## config.mk

```make
export PLATFORM = asap7
export DESIGN_NAME = spi_mcp4822_dac_flat
export DESIGN_NICKNAME = d
export VERILOG_FILES = /design/src/rtl/spi_mcp4822_dac_if.sv /design/src/rtl/spi_mcp4822_dac.sv /design/src/flat_wrapper.sv
export SDC_FILE = /design/constraint.sdc
export NUM_CORES = 1
export LEC_CHECK = 0
export BUFFER_PORTS_ARGS = -buffer_cell BUFx2_ASAP7_75t_R
export CAP_MARGIN = 20
export CORE_MARGIN = 2
export CORE_UTILIZATION = 56
export CORNER = TC
export DETAILED_ROUTE_END_ITERATION = 7
export PLACE_DENSITY_LB_ADDON = 0.12
export SLEW_MARGIN = 20
export SYNTH_ARGS = -nofsm -noshare
export SYNTH_HDL_FRONTEND = slang
export SYNTH_SLANG_ARGS = --single-unit
export TNS_END_PERCENT = 30
```

## constraint.sdc

```tcl
# times in ps, capacitances in fF
create_clock -name clk -period 500 [get_ports clk]
set_input_delay 50 -clock clk [delete_from_list [all_inputs] [get_ports clk]]
set_output_delay 50 -clock clk [all_outputs]
set_load 10 [all_outputs]
```

## src/rtl/spi_mcp4822_dac_if.sv

```systemverilog
// Sample-in / SPI-out bundle for the MCP4822 DAC writer.
// master = DAC SPI writer, slave = the sample source and the DAC pins it drives.
interface spi_mcp4822_dac_if;
  logic [11:0] data_in;
  logic        dv_in;
  logic        mosi;
  logic        sck;
  logic        cs;
  logic        ldac;
  logic        busy;
  logic        done;
  logic        ovf;

  modport master (
    input  data_in, dv_in,
    output mosi, sck, cs, ldac, busy, done, ovf
  );

  modport slave (
    output data_in, dv_in,
    input  mosi, sck, cs, ldac, busy, done, ovf
  );
endinterface

```

## src/rtl/spi_mcp4822_dac.sv

```systemverilog
// MCP4822 SPI writer: one 16-bit frame plus LDAC strobe per dv_in rising edge,
// with a one-deep pending buffer for samples arriving mid-frame.
module spi_mcp4822_dac #(
  parameter int unsigned CLK_DIV      = 100,
  parameter bit          CHANNEL      = 1'b0,
  parameter bit          GAIN_1X      = 1'b1,
  parameter int unsigned CS_HIGH_CNTS = 10,
  parameter int unsigned LDAC_CNTS    = 10
) (
  input  logic              clk,
  input  logic              rst_n,
  spi_mcp4822_dac_if.master bus
);

  localparam int unsigned FRAME_W = 16;
  localparam int unsigned CNT_W   = 32;
  localparam int unsigned BIT_W   = 4;

  localparam logic [1:0] ST_IDLE    = 2'd0;
  localparam logic [1:0] ST_SHIFT   = 2'd1;
  localparam logic [1:0] ST_CS_HOLD = 2'd2;
  localparam logic [1:0] ST_LDAC    = 2'd3;

  localparam logic [CNT_W-1:0] DIV_LAST  = CNT_W'(CLK_DIV - 1);
  localparam logic [CNT_W-1:0] DIV_HALF  = CNT_W'(CLK_DIV / 2);
  localparam logic [CNT_W-1:0] HOLD_LAST = CNT_W'(CS_HIGH_CNTS - 1);
  localparam logic [CNT_W-1:0] LDAC_LAST = CNT_W'(LDAC_CNTS - 1);

  // Control nibble: A/B select, don't-care, GA, SHDN inactive
  localparam logic [3:0] CFG = {CHANNEL, 1'b0, GAIN_1X, 1'b1};

  logic [1:0]         state_q, state_d;
  logic [CNT_W-1:0]   div_q, div_d;
  logic [CNT_W-1:0]   hold_q, hold_d;
  logic [BIT_W-1:0]   bit_q, bit_d;
  logic [FRAME_W-1:0] frame_q, frame_d;
  logic [FRAME_W-1:0] pend_word_q, pend_word_d;
  logic               pend_q, pend_d;
  logic               dv_q;
  logic               cs_q, cs_d;
  logic               sck_q, sck_d;
  logic               mosi_q, mosi_d;
  logic               ldac_q, ldac_d;
  logic               busy_q, busy_d;
  logic               done_q, done_d;
  logic               ovf_q, ovf_d;

  logic               edge_c;
  logic [FRAME_W-1:0] new_frame_c;

  assign edge_c      = bus.dv_in & ~dv_q;
  assign new_frame_c = {CFG, bus.data_in};

  // Next-state and next-output logic
  always_comb begin
    state_d     = state_q;
    div_d       = div_q;
    hold_d      = hold_q;
    bit_d       = bit_q;
    frame_d     = frame_q;
    pend_word_d = pend_word_q;
    pend_d      = pend_q;
    cs_d        = cs_q;
    sck_d       = sck_q;
    mosi_d      = mosi_q;
    ldac_d      = ldac_q;
    busy_d      = busy_q;
    done_d      = 1'b0;
    ovf_d       = 1'b0;

    if (state_q != ST_IDLE && edge_c) begin
      pend_word_d = new_frame_c;
      pend_d      = 1'b1;
      ovf_d       = pend_q;
    end

    case (state_q)
      ST_IDLE: begin
        if (pend_q || edge_c) begin
          state_d = ST_SHIFT;
          frame_d = pend_q ? pend_word_q : new_frame_c;
          cs_d    = 1'b0;
          sck_d   = 1'b0;
          mosi_d  = frame_d[FRAME_W-1];
          div_d   = '0;
          bit_d   = BIT_W'(FRAME_W - 1);
          busy_d  = 1'b1;
          // A simultaneous edge refills the slot being drained, without overflow
          if (pend_q) begin
            pend_d = edge_c;
            if (edge_c) pend_word_d = new_frame_c;
          end
        end
      end
      ST_SHIFT: begin
        if (div_q == DIV_LAST) begin
          div_d = '0;
          sck_d = 1'b0;
          if (bit_q == '0) begin
            state_d = ST_CS_HOLD;
            cs_d    = 1'b1;
            mosi_d  = 1'b0;
            hold_d  = '0;
          end else begin
            bit_d  = bit_q - BIT_W'(1);
            mosi_d = frame_q[bit_d];
          end
        end else begin
          div_d = div_q + CNT_W'(1);
          sck_d = (div_d >= DIV_HALF);
        end
      end
      ST_CS_HOLD: begin
        if (hold_q == HOLD_LAST) begin
          state_d = ST_LDAC;
          ldac_d  = 1'b0;
          hold_d  = '0;
        end else begin
          hold_d = hold_q + CNT_W'(1);
        end
      end
      ST_LDAC: begin
        if (hold_q == LDAC_LAST) begin
          state_d = ST_IDLE;
          ldac_d  = 1'b1;
          done_d  = 1'b1;
          busy_d  = 1'b0;
        end else begin
          hold_d = hold_q + CNT_W'(1);
        end
      end
      default: state_d = ST_IDLE;
    endcase
  end

  always_ff @(posedge clk or negedge rst_n) begin
    if (!rst_n) begin
      state_q     <= ST_IDLE;
      div_q       <= '0;
      hold_q      <= '0;
      bit_q       <= '0;
      frame_q     <= '0;
      pend_word_q <= '0;
      pend_q      <= 1'b0;
      dv_q        <= 1'b1;
      cs_q        <= 1'b1;
      sck_q       <= 1'b0;
      mosi_q      <= 1'b0;
      ldac_q      <= 1'b1;
      busy_q      <= 1'b0;
      done_q      <= 1'b0;
      ovf_q       <= 1'b0;
    end else begin
      state_q     <= state_d;
      div_q       <= div_d;
      hold_q      <= hold_d;
      bit_q       <= bit_d;
      frame_q     <= frame_d;
      pend_word_q <= pend_word_d;
      pend_q      <= pend_d;
      dv_q        <= bus.dv_in;
      cs_q        <= cs_d;
      sck_q       <= sck_d;
      mosi_q      <= mosi_d;
      ldac_q      <= ldac_d;
      busy_q      <= busy_d;
      done_q      <= done_d;
      ovf_q       <= ovf_d;
    end
  end

  assign bus.cs   = cs_q;
  assign bus.sck  = sck_q;
  assign bus.mosi = mosi_q;
  assign bus.ldac = ldac_q;
  assign bus.busy = busy_q;
  assign bus.done = done_q;
  assign bus.ovf  = ovf_q;

endmodule

```

## src/flat_wrapper.sv

```systemverilog
// flat-port wrapper written by rule: the top's interface ports become plain ports
module spi_mcp4822_dac_flat 
#(
  parameter int unsigned CLK_DIV      = 100,
  parameter bit          CHANNEL      = 1'b0,
  parameter bit          GAIN_1X      = 1'b1,
  parameter int unsigned CS_HIGH_CNTS = 10,
  parameter int unsigned LDAC_CNTS    = 10
)
  (clk, rst_n, bus_data_in, bus_dv_in, bus_mosi, bus_sck, bus_cs, bus_ldac, bus_busy, bus_done, bus_ovf);
  spi_mcp4822_dac_if bus_i ();
  input  logic clk;
  input  logic rst_n;
  input wire logic [$bits(bus_i.data_in)-1:0] bus_data_in;
  input wire logic [$bits(bus_i.dv_in)-1:0] bus_dv_in;
  output wire logic [$bits(bus_i.mosi)-1:0] bus_mosi;
  output wire logic [$bits(bus_i.sck)-1:0] bus_sck;
  output wire logic [$bits(bus_i.cs)-1:0] bus_cs;
  output wire logic [$bits(bus_i.ldac)-1:0] bus_ldac;
  output wire logic [$bits(bus_i.busy)-1:0] bus_busy;
  output wire logic [$bits(bus_i.done)-1:0] bus_done;
  output wire logic [$bits(bus_i.ovf)-1:0] bus_ovf;
  assign bus_i.data_in = bus_data_in;
  assign bus_i.dv_in = bus_dv_in;
  assign bus_mosi = bus_i.mosi;
  assign bus_sck = bus_i.sck;
  assign bus_cs = bus_i.cs;
  assign bus_ldac = bus_i.ldac;
  assign bus_busy = bus_i.busy;
  assign bus_done = bus_i.done;
  assign bus_ovf = bus_i.ovf;
  spi_mcp4822_dac #(.CLK_DIV(CLK_DIV), .CHANNEL(CHANNEL), .GAIN_1X(GAIN_1X), .CS_HIGH_CNTS(CS_HIGH_CNTS), .LDAC_CNTS(LDAC_CNTS)) u_core (.clk(clk), .rst_n(rst_n), .bus(bus_i));
endmodule
```

==> results of run 1 <==
## registers in the layout, summed over array words and instances (netlist names), 2 cells and up
signal and flops:
u_core.hold_q 32, u_core.state_q 2, u_core.div_q 32, u_core.frame_q 15
u_core.bit_q 4, u_core.pend_word_q 16
## power by group
part,internal (W),switching [W]
Clock,0.0000537,0.0000861
Sequential,0.000172,0.00000282
Combinational,0.00000779,0.0000170
Total,0.000233,0.000106
## how the worst min path moves through the flow
stage	from	to	slack, ps
4_1_cts	rst_n	u_core.hold_q[14]$_DFFE_PN0P_	9
6_report	rst_n	u_core.hold_q[14]$_DFFE_PN0P_	0.9
3_3_place_gp	u_core.frame_q[14]$_DFFE_PN0P_	u_core.frame_q[14]$_DFFE_PN0P_	57
3_5_place_dp	u_core.frame_q[8]$_DFFE_PN0P_	u_core.frame_q[8]$_DFFE_PN0P_	58
5_1_grt	rst_n	u_core.hold_q[14]$_DFFE_PN0P_	6
2_1_floorplan	rst_n	u_core.bus.cs$_DFFE_PN1P_	23
## metrics by stage
step / util [%] / worst slack (ps) / area, um2 / power (W)
after CTS: 64.3 / 51.8 / 101 / 0.000341
after global routing: 64.3 / 38.8 / 101 / 0.000350
after global placement: 62.5 / 60.3 / 98.5 / 0.000203
after detailed placement: 62.6 / 55.7 / 98.7 / 0.000203
final: 64.3 / 48.7 / 101 / 0.000339
after floorplan: - / 61.3 / 95.7 / 0.000194
## routing by layer
metal | track usage, % | routed length [um] | vias to the layer above
M1 | - | - | 2394
M2 | 17.5 | 643 | 3613
M3 | 14.8 | 849 | 372
M4 | 1.68 | 173 | 28
M5 | 1.75 | 32 | 0
M6 | 0 | 0 | 0
M7 | 0 | 0 | -
## cells in the final DEF (no fill, tap or decap), types with 5 or more instances in the layout
cell | netlist | layout
OA21x2 | 22 | 22
AO32x1 | 15 | 15
NOR2x1 | 38 | 38
AO21x1 | 53 | 53
OAI21x1 | 19 | 19
XOR2x2 | 7 | 7
OR3x1 | 25 | 25
INVx1 | 51 | 51
OA211x2 | 17 | 17
NAND2x1 | 51 | 51
BUFx4 | 0 | 9
OR5x1 | 12 | 12
TIEHIx1 | 1 | 110
OR2x2 | 18 | 18
BUFx3 | 1 | 15
BUFx2 | 31 | 35
XNOR2x2 | 13 | 13
DFFASRHQNx1 | 110 | 110
AND2x2 | 21 | 21
NOR3x1 | 5 | 5
AOI21x1 | 21 | 21
OR4x1 | 28 | 28
AND4x1 | 19 | 19
AND3x1 | 32 | 32
## logic make-up (layout without fill, tap and decap cells)
group                      after synthesis  count (layout)  share of synthesized area (%)
and+or+nand+nor                        256             256                           26.5
AOI/OAI and AO/OA                      157             157                           18.4
DFF                                    110             110                           45.8
buffers and inverters                   86             118                           5.51
xor gates and xnor gates                20              20                           3.53
adders and majority gates                1               1                          0.144
other                                    1             110                         0.0481
## cell type report
cell class	instances	area, um2
clock buffer	12	1.37
clock inverter	4	0.350
fill	824	56.2
inverter	51	2.23
multi-input combinational	434	44.2
sequential	110	41.7
tap	92	2.68
tie	110	4.81
timing repair buffer	51	4.08
## what timing repair did
action,4_1_cts,5_1_grt
resized for setup,0,0
setup buffers,0,0
hold endpoints to repair,14,0
hold buffers,14,0
==> out/summary.txt, run 1 <==
Req. time, crit path -> 563 ps
Crit path kind -> flop to flop
Layout area overhead -> 11.5%
Total gr overflow -> 0
Final max-slew violation count -> 0
Vias in the first global route -> 5800
FF-to-FF path depth -> 8
All-layer global routing usage -> 7.35%
Worst path max stage delay -> 88 ps
Post-synthesis sequential area ratio -> 45.8%
I/O Buffers -> 21
Count leader, synth -> DFFASRHQNx1
CTS tree -> done
Crit path max-delay family -> simple AND/OR/NAND/NOR gates
Site row count -> 46
Routability Congestion -> 0.582
Post-Syn Instances -> 631
Min-Delay Path Class -> input port to async pin
Via count -> 6407
Dpl cells -> 834
Synthesis warning total -> 1
Max Cap Viol -> 0
Cell mode on critical path -> OR4x1
Die area -> 280 um2
Final Hold Vio Count -> 0
Setup Skew -> 6.01 ps
Non-filler instance count after layout -> 864
DR WL/cell -> 1.97 um
Clk buf depth -> 2
Share of cells above drive strength 1 -> 21.8%
Fin Hold WS -> 0.950 ps
Crit path capture type -> flop
CTS buffer count -> 9
# setup viols final -> 0
Startpoint types -> flop
HPWL Detailed -> 1210 um
Initial Utilization -> 57.7%
Post-route ant nets -> 0
Crit path buf inv count -> 0
H-tree levels -> 3
Worst-path clk slew -> 33 ps
Leading area contributor after synthesis -> DFFASRHQNx1
Post-synthesis cell area -> 91.0 um2
Slew @ Worst Pin -> 236 ps
Clk root buf -> BUFx4
Core ar. -> 158 um2
N_diodes -> 0
Largest net degree at the start of global routing -> 63
Residual DRC count -> 0
Die Wd -> 16.7 um
Final #Nets -> 782
Crit-path cells -> OR4x1 -> OR5x1 -> OR3x2 -> OR4x1 -> XOR2x2 -> OR4x1 -> OR4x1 -> AO22x2
IO Pins -> 22
TNS Setup -> 0 ps
Peak supply drop -> 0.00132 V
Leakage -> 82.9 nW
DR vias/cell -> 7.42
Cell at the slowest stage of the critical path -> DFFASRHQNx1
Crit path launch -> u_core.div_q[1]$_DFFE_PN0P_
Min Tclk post-route -> 451 ps
Power Density -> 3350 nW/um2
Crit path to -> u_core.bus.sck$_DFFE_PN0P_
Synth Flop Type -> DFFASRHQNx1
Worst R2R End -> u_core.bus.sck$_DFFE_PN0P_
First-pass GRT wire length -> 2820 um
Library cells used by synthesis -> 32
Final period utilization -> 90.3%
Synth async-reset ratio -> 100%
Post-Syn Area per Cell -> 0.144 um2
DRC marker count from the first detailed-route iteration -> 141
Outcome -> complete, no violations
FF+latch count, synth -> 110
Area share of the largest cell type after synthesis -> 45.8%
CP arrival -> 514 ps
Initial DRT Pass Iterations -> 4
Rel. slew slack -> 26.3%
Worst R2R Setup Slack -> 49 ps
# clock sinks -> 110
WP depth -> 8
Fmax -> 2.22 GHz
Synth top area cells -> DFFASRHQNx1 (46%), AO21x1 (5.1%), NAND2x1 (4.9%)
Commonest cells in the synthesized netlist -> DFFASRHQNx1 (110), AO21x1 (53), INVx1 (51), NAND2x1 (51), NOR2x1 (38)
Worst-Skew Late Latency -> 69 ps
Crit Path Max Fanout -> 7
R2R Path Start -> u_core.div_q[1]$_DFFE_PN0P_
Final wirelength -> 1700 um
Die H -> 16.7 um
RSZ-0062 raised after global routing -> false
Note: power is estimated with default switching activity, not from simulation.
==> run 2: changes to the inputs <==
==> constraint.sdc (replaced) <==
# times in ps, capacitances in fF
create_clock -name clk -period 430 [get_ports clk]
set_input_delay 43 -clock clk [delete_from_list [all_inputs] [get_ports clk]]
set_output_delay 43 -clock clk [all_outputs]
set_load 10 [all_outputs]
==> run 2 against run 1 <==
Compared with the run above: largest power group unchanged; worst setup slack got worse by 41 ps; clock power increased by 22%; non-clock buffer count grew 42; first-iteration DRC count down 2.8%; core utilization grew 2.6 points; largest cell class unchanged; die area is the same; combinational power is 25% higher; flip-flop and latch count did not move.
==> out/summary.txt, run 2 (same netlist as run 1, synthesis figures left out) <==
Post-route ant nets -> 0 (unchanged)
Post-Place Worst Slack -> 13.9 ps (was 55.7 ps)
Clk buf depth -> 2 (unchanged)
Final wirelength -> 1730 um (was 1700 um)
I/O Buffers -> 21 (unchanged)
Die area -> 280 um2 (unchanged)
Die Wd -> 16.7 um (unchanged)
Core ar. -> 158 um2 (unchanged)
Req. time, crit path -> 492 ps (was 563 ps)
Setup Skew -> 6.88 ps (was 6.01 ps)
Slew @ Worst Pin -> 162 ps (was 236 ps)
Cell at the slowest stage of the critical path -> DFFASRHQNx1 (unchanged)
Largest net degree at the start of global routing -> 71 (was 63)
# clock sinks -> 110 (unchanged)
DRC marker count from the first detailed-route iteration -> 137 (was 141)
Startpoint types -> flop (unchanged)
Initial Utilization -> 57.7% (unchanged)
Dpl cells -> 868 (was 834)
Final period utilization -> 98.1% (was 90.3%)
Worst R2R Setup Slack -> 8 ps (was 49 ps)
Via count -> 6603 (was 6407)
H-tree levels -> 3 (unchanged)
Final #Nets -> 824 (was 782)
Total gr overflow -> 0 (unchanged)
CTS buffer count -> 9 (unchanged)
Power Density -> 3830 nW/um2 (was 3350 nW/um2)
Crit path capture type -> flop (unchanged)
All-layer global routing usage -> 7.45% (was 7.35%)
RSZ-0062 raised after global routing -> false (unchanged)
Leakage -> 91.7 nW (was 82.9 nW)
Crit Path Max Fanout -> 7 (unchanged)
Site row count -> 46 (unchanged)
Worst R2R End -> u_core.bus.sck$_DFFE_PN0P_ (unchanged)
Final Hold Vio Count -> 0 (unchanged)
First-pass GRT wire length -> 2850 um (was 2820 um)
Outcome -> complete, no violations (unchanged)
CP arrival -> 484 ps (was 514 ps)
Most frequent cells in the layout -> DFFASRHQNx1 (110), TIEHIx1 (110), BUFx3 (54), AO21x1 (53) (was DFFASRHQNx1 (110), TIEHIx1 (110), AO21x1 (53), NAND2x1 (51), INVx1 (51))
Final worst slack -> 8.06 ps (was 48.7 ps)
Final max-slew violation count -> 0 (unchanged)
Layout area overhead -> 16.1% (was 11.5%)
Residual DRC count -> 0 (unchanged)
Crit-path cells -> OR5x1 -> BUFx3 -> OR3x1 -> XNOR2x2 -> OR4x1 -> OR5x1 -> OR4x1 -> OR4x1 -> AO22x2 (was OR4x1 -> OR5x1 -> OR3x2 -> OR4x1 -> XOR2x2 -> OR4x1 -> OR4x1 -> AO22x2)
FF-to-FF path depth -> 9 (was 8)
IO Pins -> 22 (unchanged)
Share of cells above drive strength 1 -> 25.9% (was 21.8%)
Routability Congestion -> 0.559 (was 0.582)
Crit path kind -> flop to flop (unchanged)
# setup viols final -> 0 (unchanged)
R2R Path Start -> u_core.div_q[4]$_DFFE_PN0P_ (was u_core.div_q[1]$_DFFE_PN0P_)
Vias in the first global route -> 5941 (was 5800)
Non-filler instance count after layout -> 906 (was 864)
Min Tclk post-route -> 422 ps (was 451 ps)
Fmax -> 2.37 GHz (was 2.22 GHz)
Max Cap Viol -> 0 (unchanged)
N_diodes -> 0 (unchanged)
Cell mode on critical path -> OR4x1 (unchanged)
Min-Delay Path Class -> input port to async pin (unchanged)
Layout fillers -> 823 (was 824)
Worst path max stage delay -> 80 ps (was 88 ps)
HPWL Detailed -> 1250 um (was 1210 um)
Peak supply drop -> 0.00175 V (was 0.00132 V)
Clk root buf -> BUFx4 (unchanged)
Worst-Skew Late Latency -> 69 ps (about the same)
DR WL/cell -> 1.91 um (was 1.97 um)
Worst-path clk slew -> 32 ps (was 33 ps)
Top Registers -> u_core.div_q: 32 flops, u_core.hold_q: 32 flops, u_core.pend_word_q: 16 flops (unchanged)
Initial DRT Pass Iterations -> 4 (unchanged)
DR vias/cell -> 7.29 (was 7.42)
Die H -> 16.7 um (unchanged)
Layout Utilization -> 67.0% (was 64.3%)
CTS tree -> done (unchanged)
Rel. slew slack -> 49.4% (was 26.3%)
[run 2: cell count changes in the layout (fill, tap and decap cells not counted), sizes merged]
cell | previous run | this run
BUF | 63 | 107
INV | 55 | 53
[run 2: worst max-delay path by stage]
stage,depth (start not counted),startpoint,endpoint,slack [ps]
4_1_cts,8,u_core.div_q[2]$_DFFE_PN0P_,u_core.bus.sck$_DFFE_PN0P_,8
6_report,9,u_core.div_q[4]$_DFFE_PN0P_,u_core.bus.sck$_DFFE_PN0P_,8
3_3_place_gp,8,u_core.div_q[2]$_DFFE_PN0P_,u_core.bus.sck$_DFFE_PN0P_,17
5_1_grt,8,u_core.div_q[2]$_DFFE_PN0P_,u_core.bus.sck$_DFFE_PN0P_,2
2_1_floorplan,11,u_core.div_q[0]$_DFFE_PN0P_,u_core.bus.sck$_DFFE_PN0P_,-8
3_5_place_dp,8,u_core.div_q[2]$_DFFE_PN0P_,u_core.bus.sck$_DFFE_PN0P_,14
[run 2: report_power, final]
part | switching, W | internal [W] | total (W)
combinational | 0.0000201 | 0.0000109 | 0.0000310
clock | 0.0000955 | 0.0000751 | 0.000171
sequential | 0.00000316 | 0.000200 | 0.000203
total | 0.000119 | 0.000286 | 0.000405
[run 2: layer usage]
metal / GRT usage [%] / part of all wire (%) / routed length (um) / vias up
M1: - / - / - / 2478
M2: 17.6 / 39 / 666 / 3735
M3: 15.3 / 51 / 877 / 357
M4: 1.51 / 8.6 / 148 / 33
M5: 1.79 / 2.0 / 34 / 0
M6: 0 / 0 / 0 / 0
M7: 0 / 0 / 0 / -
[run 2: cell type report]
type,instances,area (um2),share of cell area (%)
Clock buffer,14,1.72,1.63
Inverter,51,2.23,2.11
Tie cell,110,4.81,4.56
Tap cell,92,2.68,2.54
Timing Repair Buffer,93,8.06,7.64
Sequential cell,110,41.7,39.5
Clock inverter,2,0.146,0.138
Multi-Input combinational cell,434,44.2,41.9
[run 2: critical path: cells and delay by family (launching register included)]
family	cells	cell delay, ps
DFF	1	80
and+or+nand+nor	6	251
xor gates and xnor gates	1	28
AOI/OAI and AO/OA	1	26
buffers and inverters	1	30
[run 2: metrics by stage]
step	hold WS (ps)	area, um2	setup TNS [ps]	total power (W)
floorplan	16.3	95.7	-7.76	0.000226
global placement	51.9	102	0	0.000236
detailed placement	52.9	102	0	0.000236
CTS	3.22	104	0	0.000404
global route	4.88	106	0	0.000417
finish	7.82	106	0	0.000405
[run 2: what timing repair did]
| item | in CTS | in global routing |
|---|---|---|
| setup endpoints to repair | 0 | 2 |
| hold buffers | 14 | 3 |
| endpoints found under the hold margin | 14 | 32 |
| setup buffers | 0 | 3 |
| gates resized for setup | 0 | 1 |
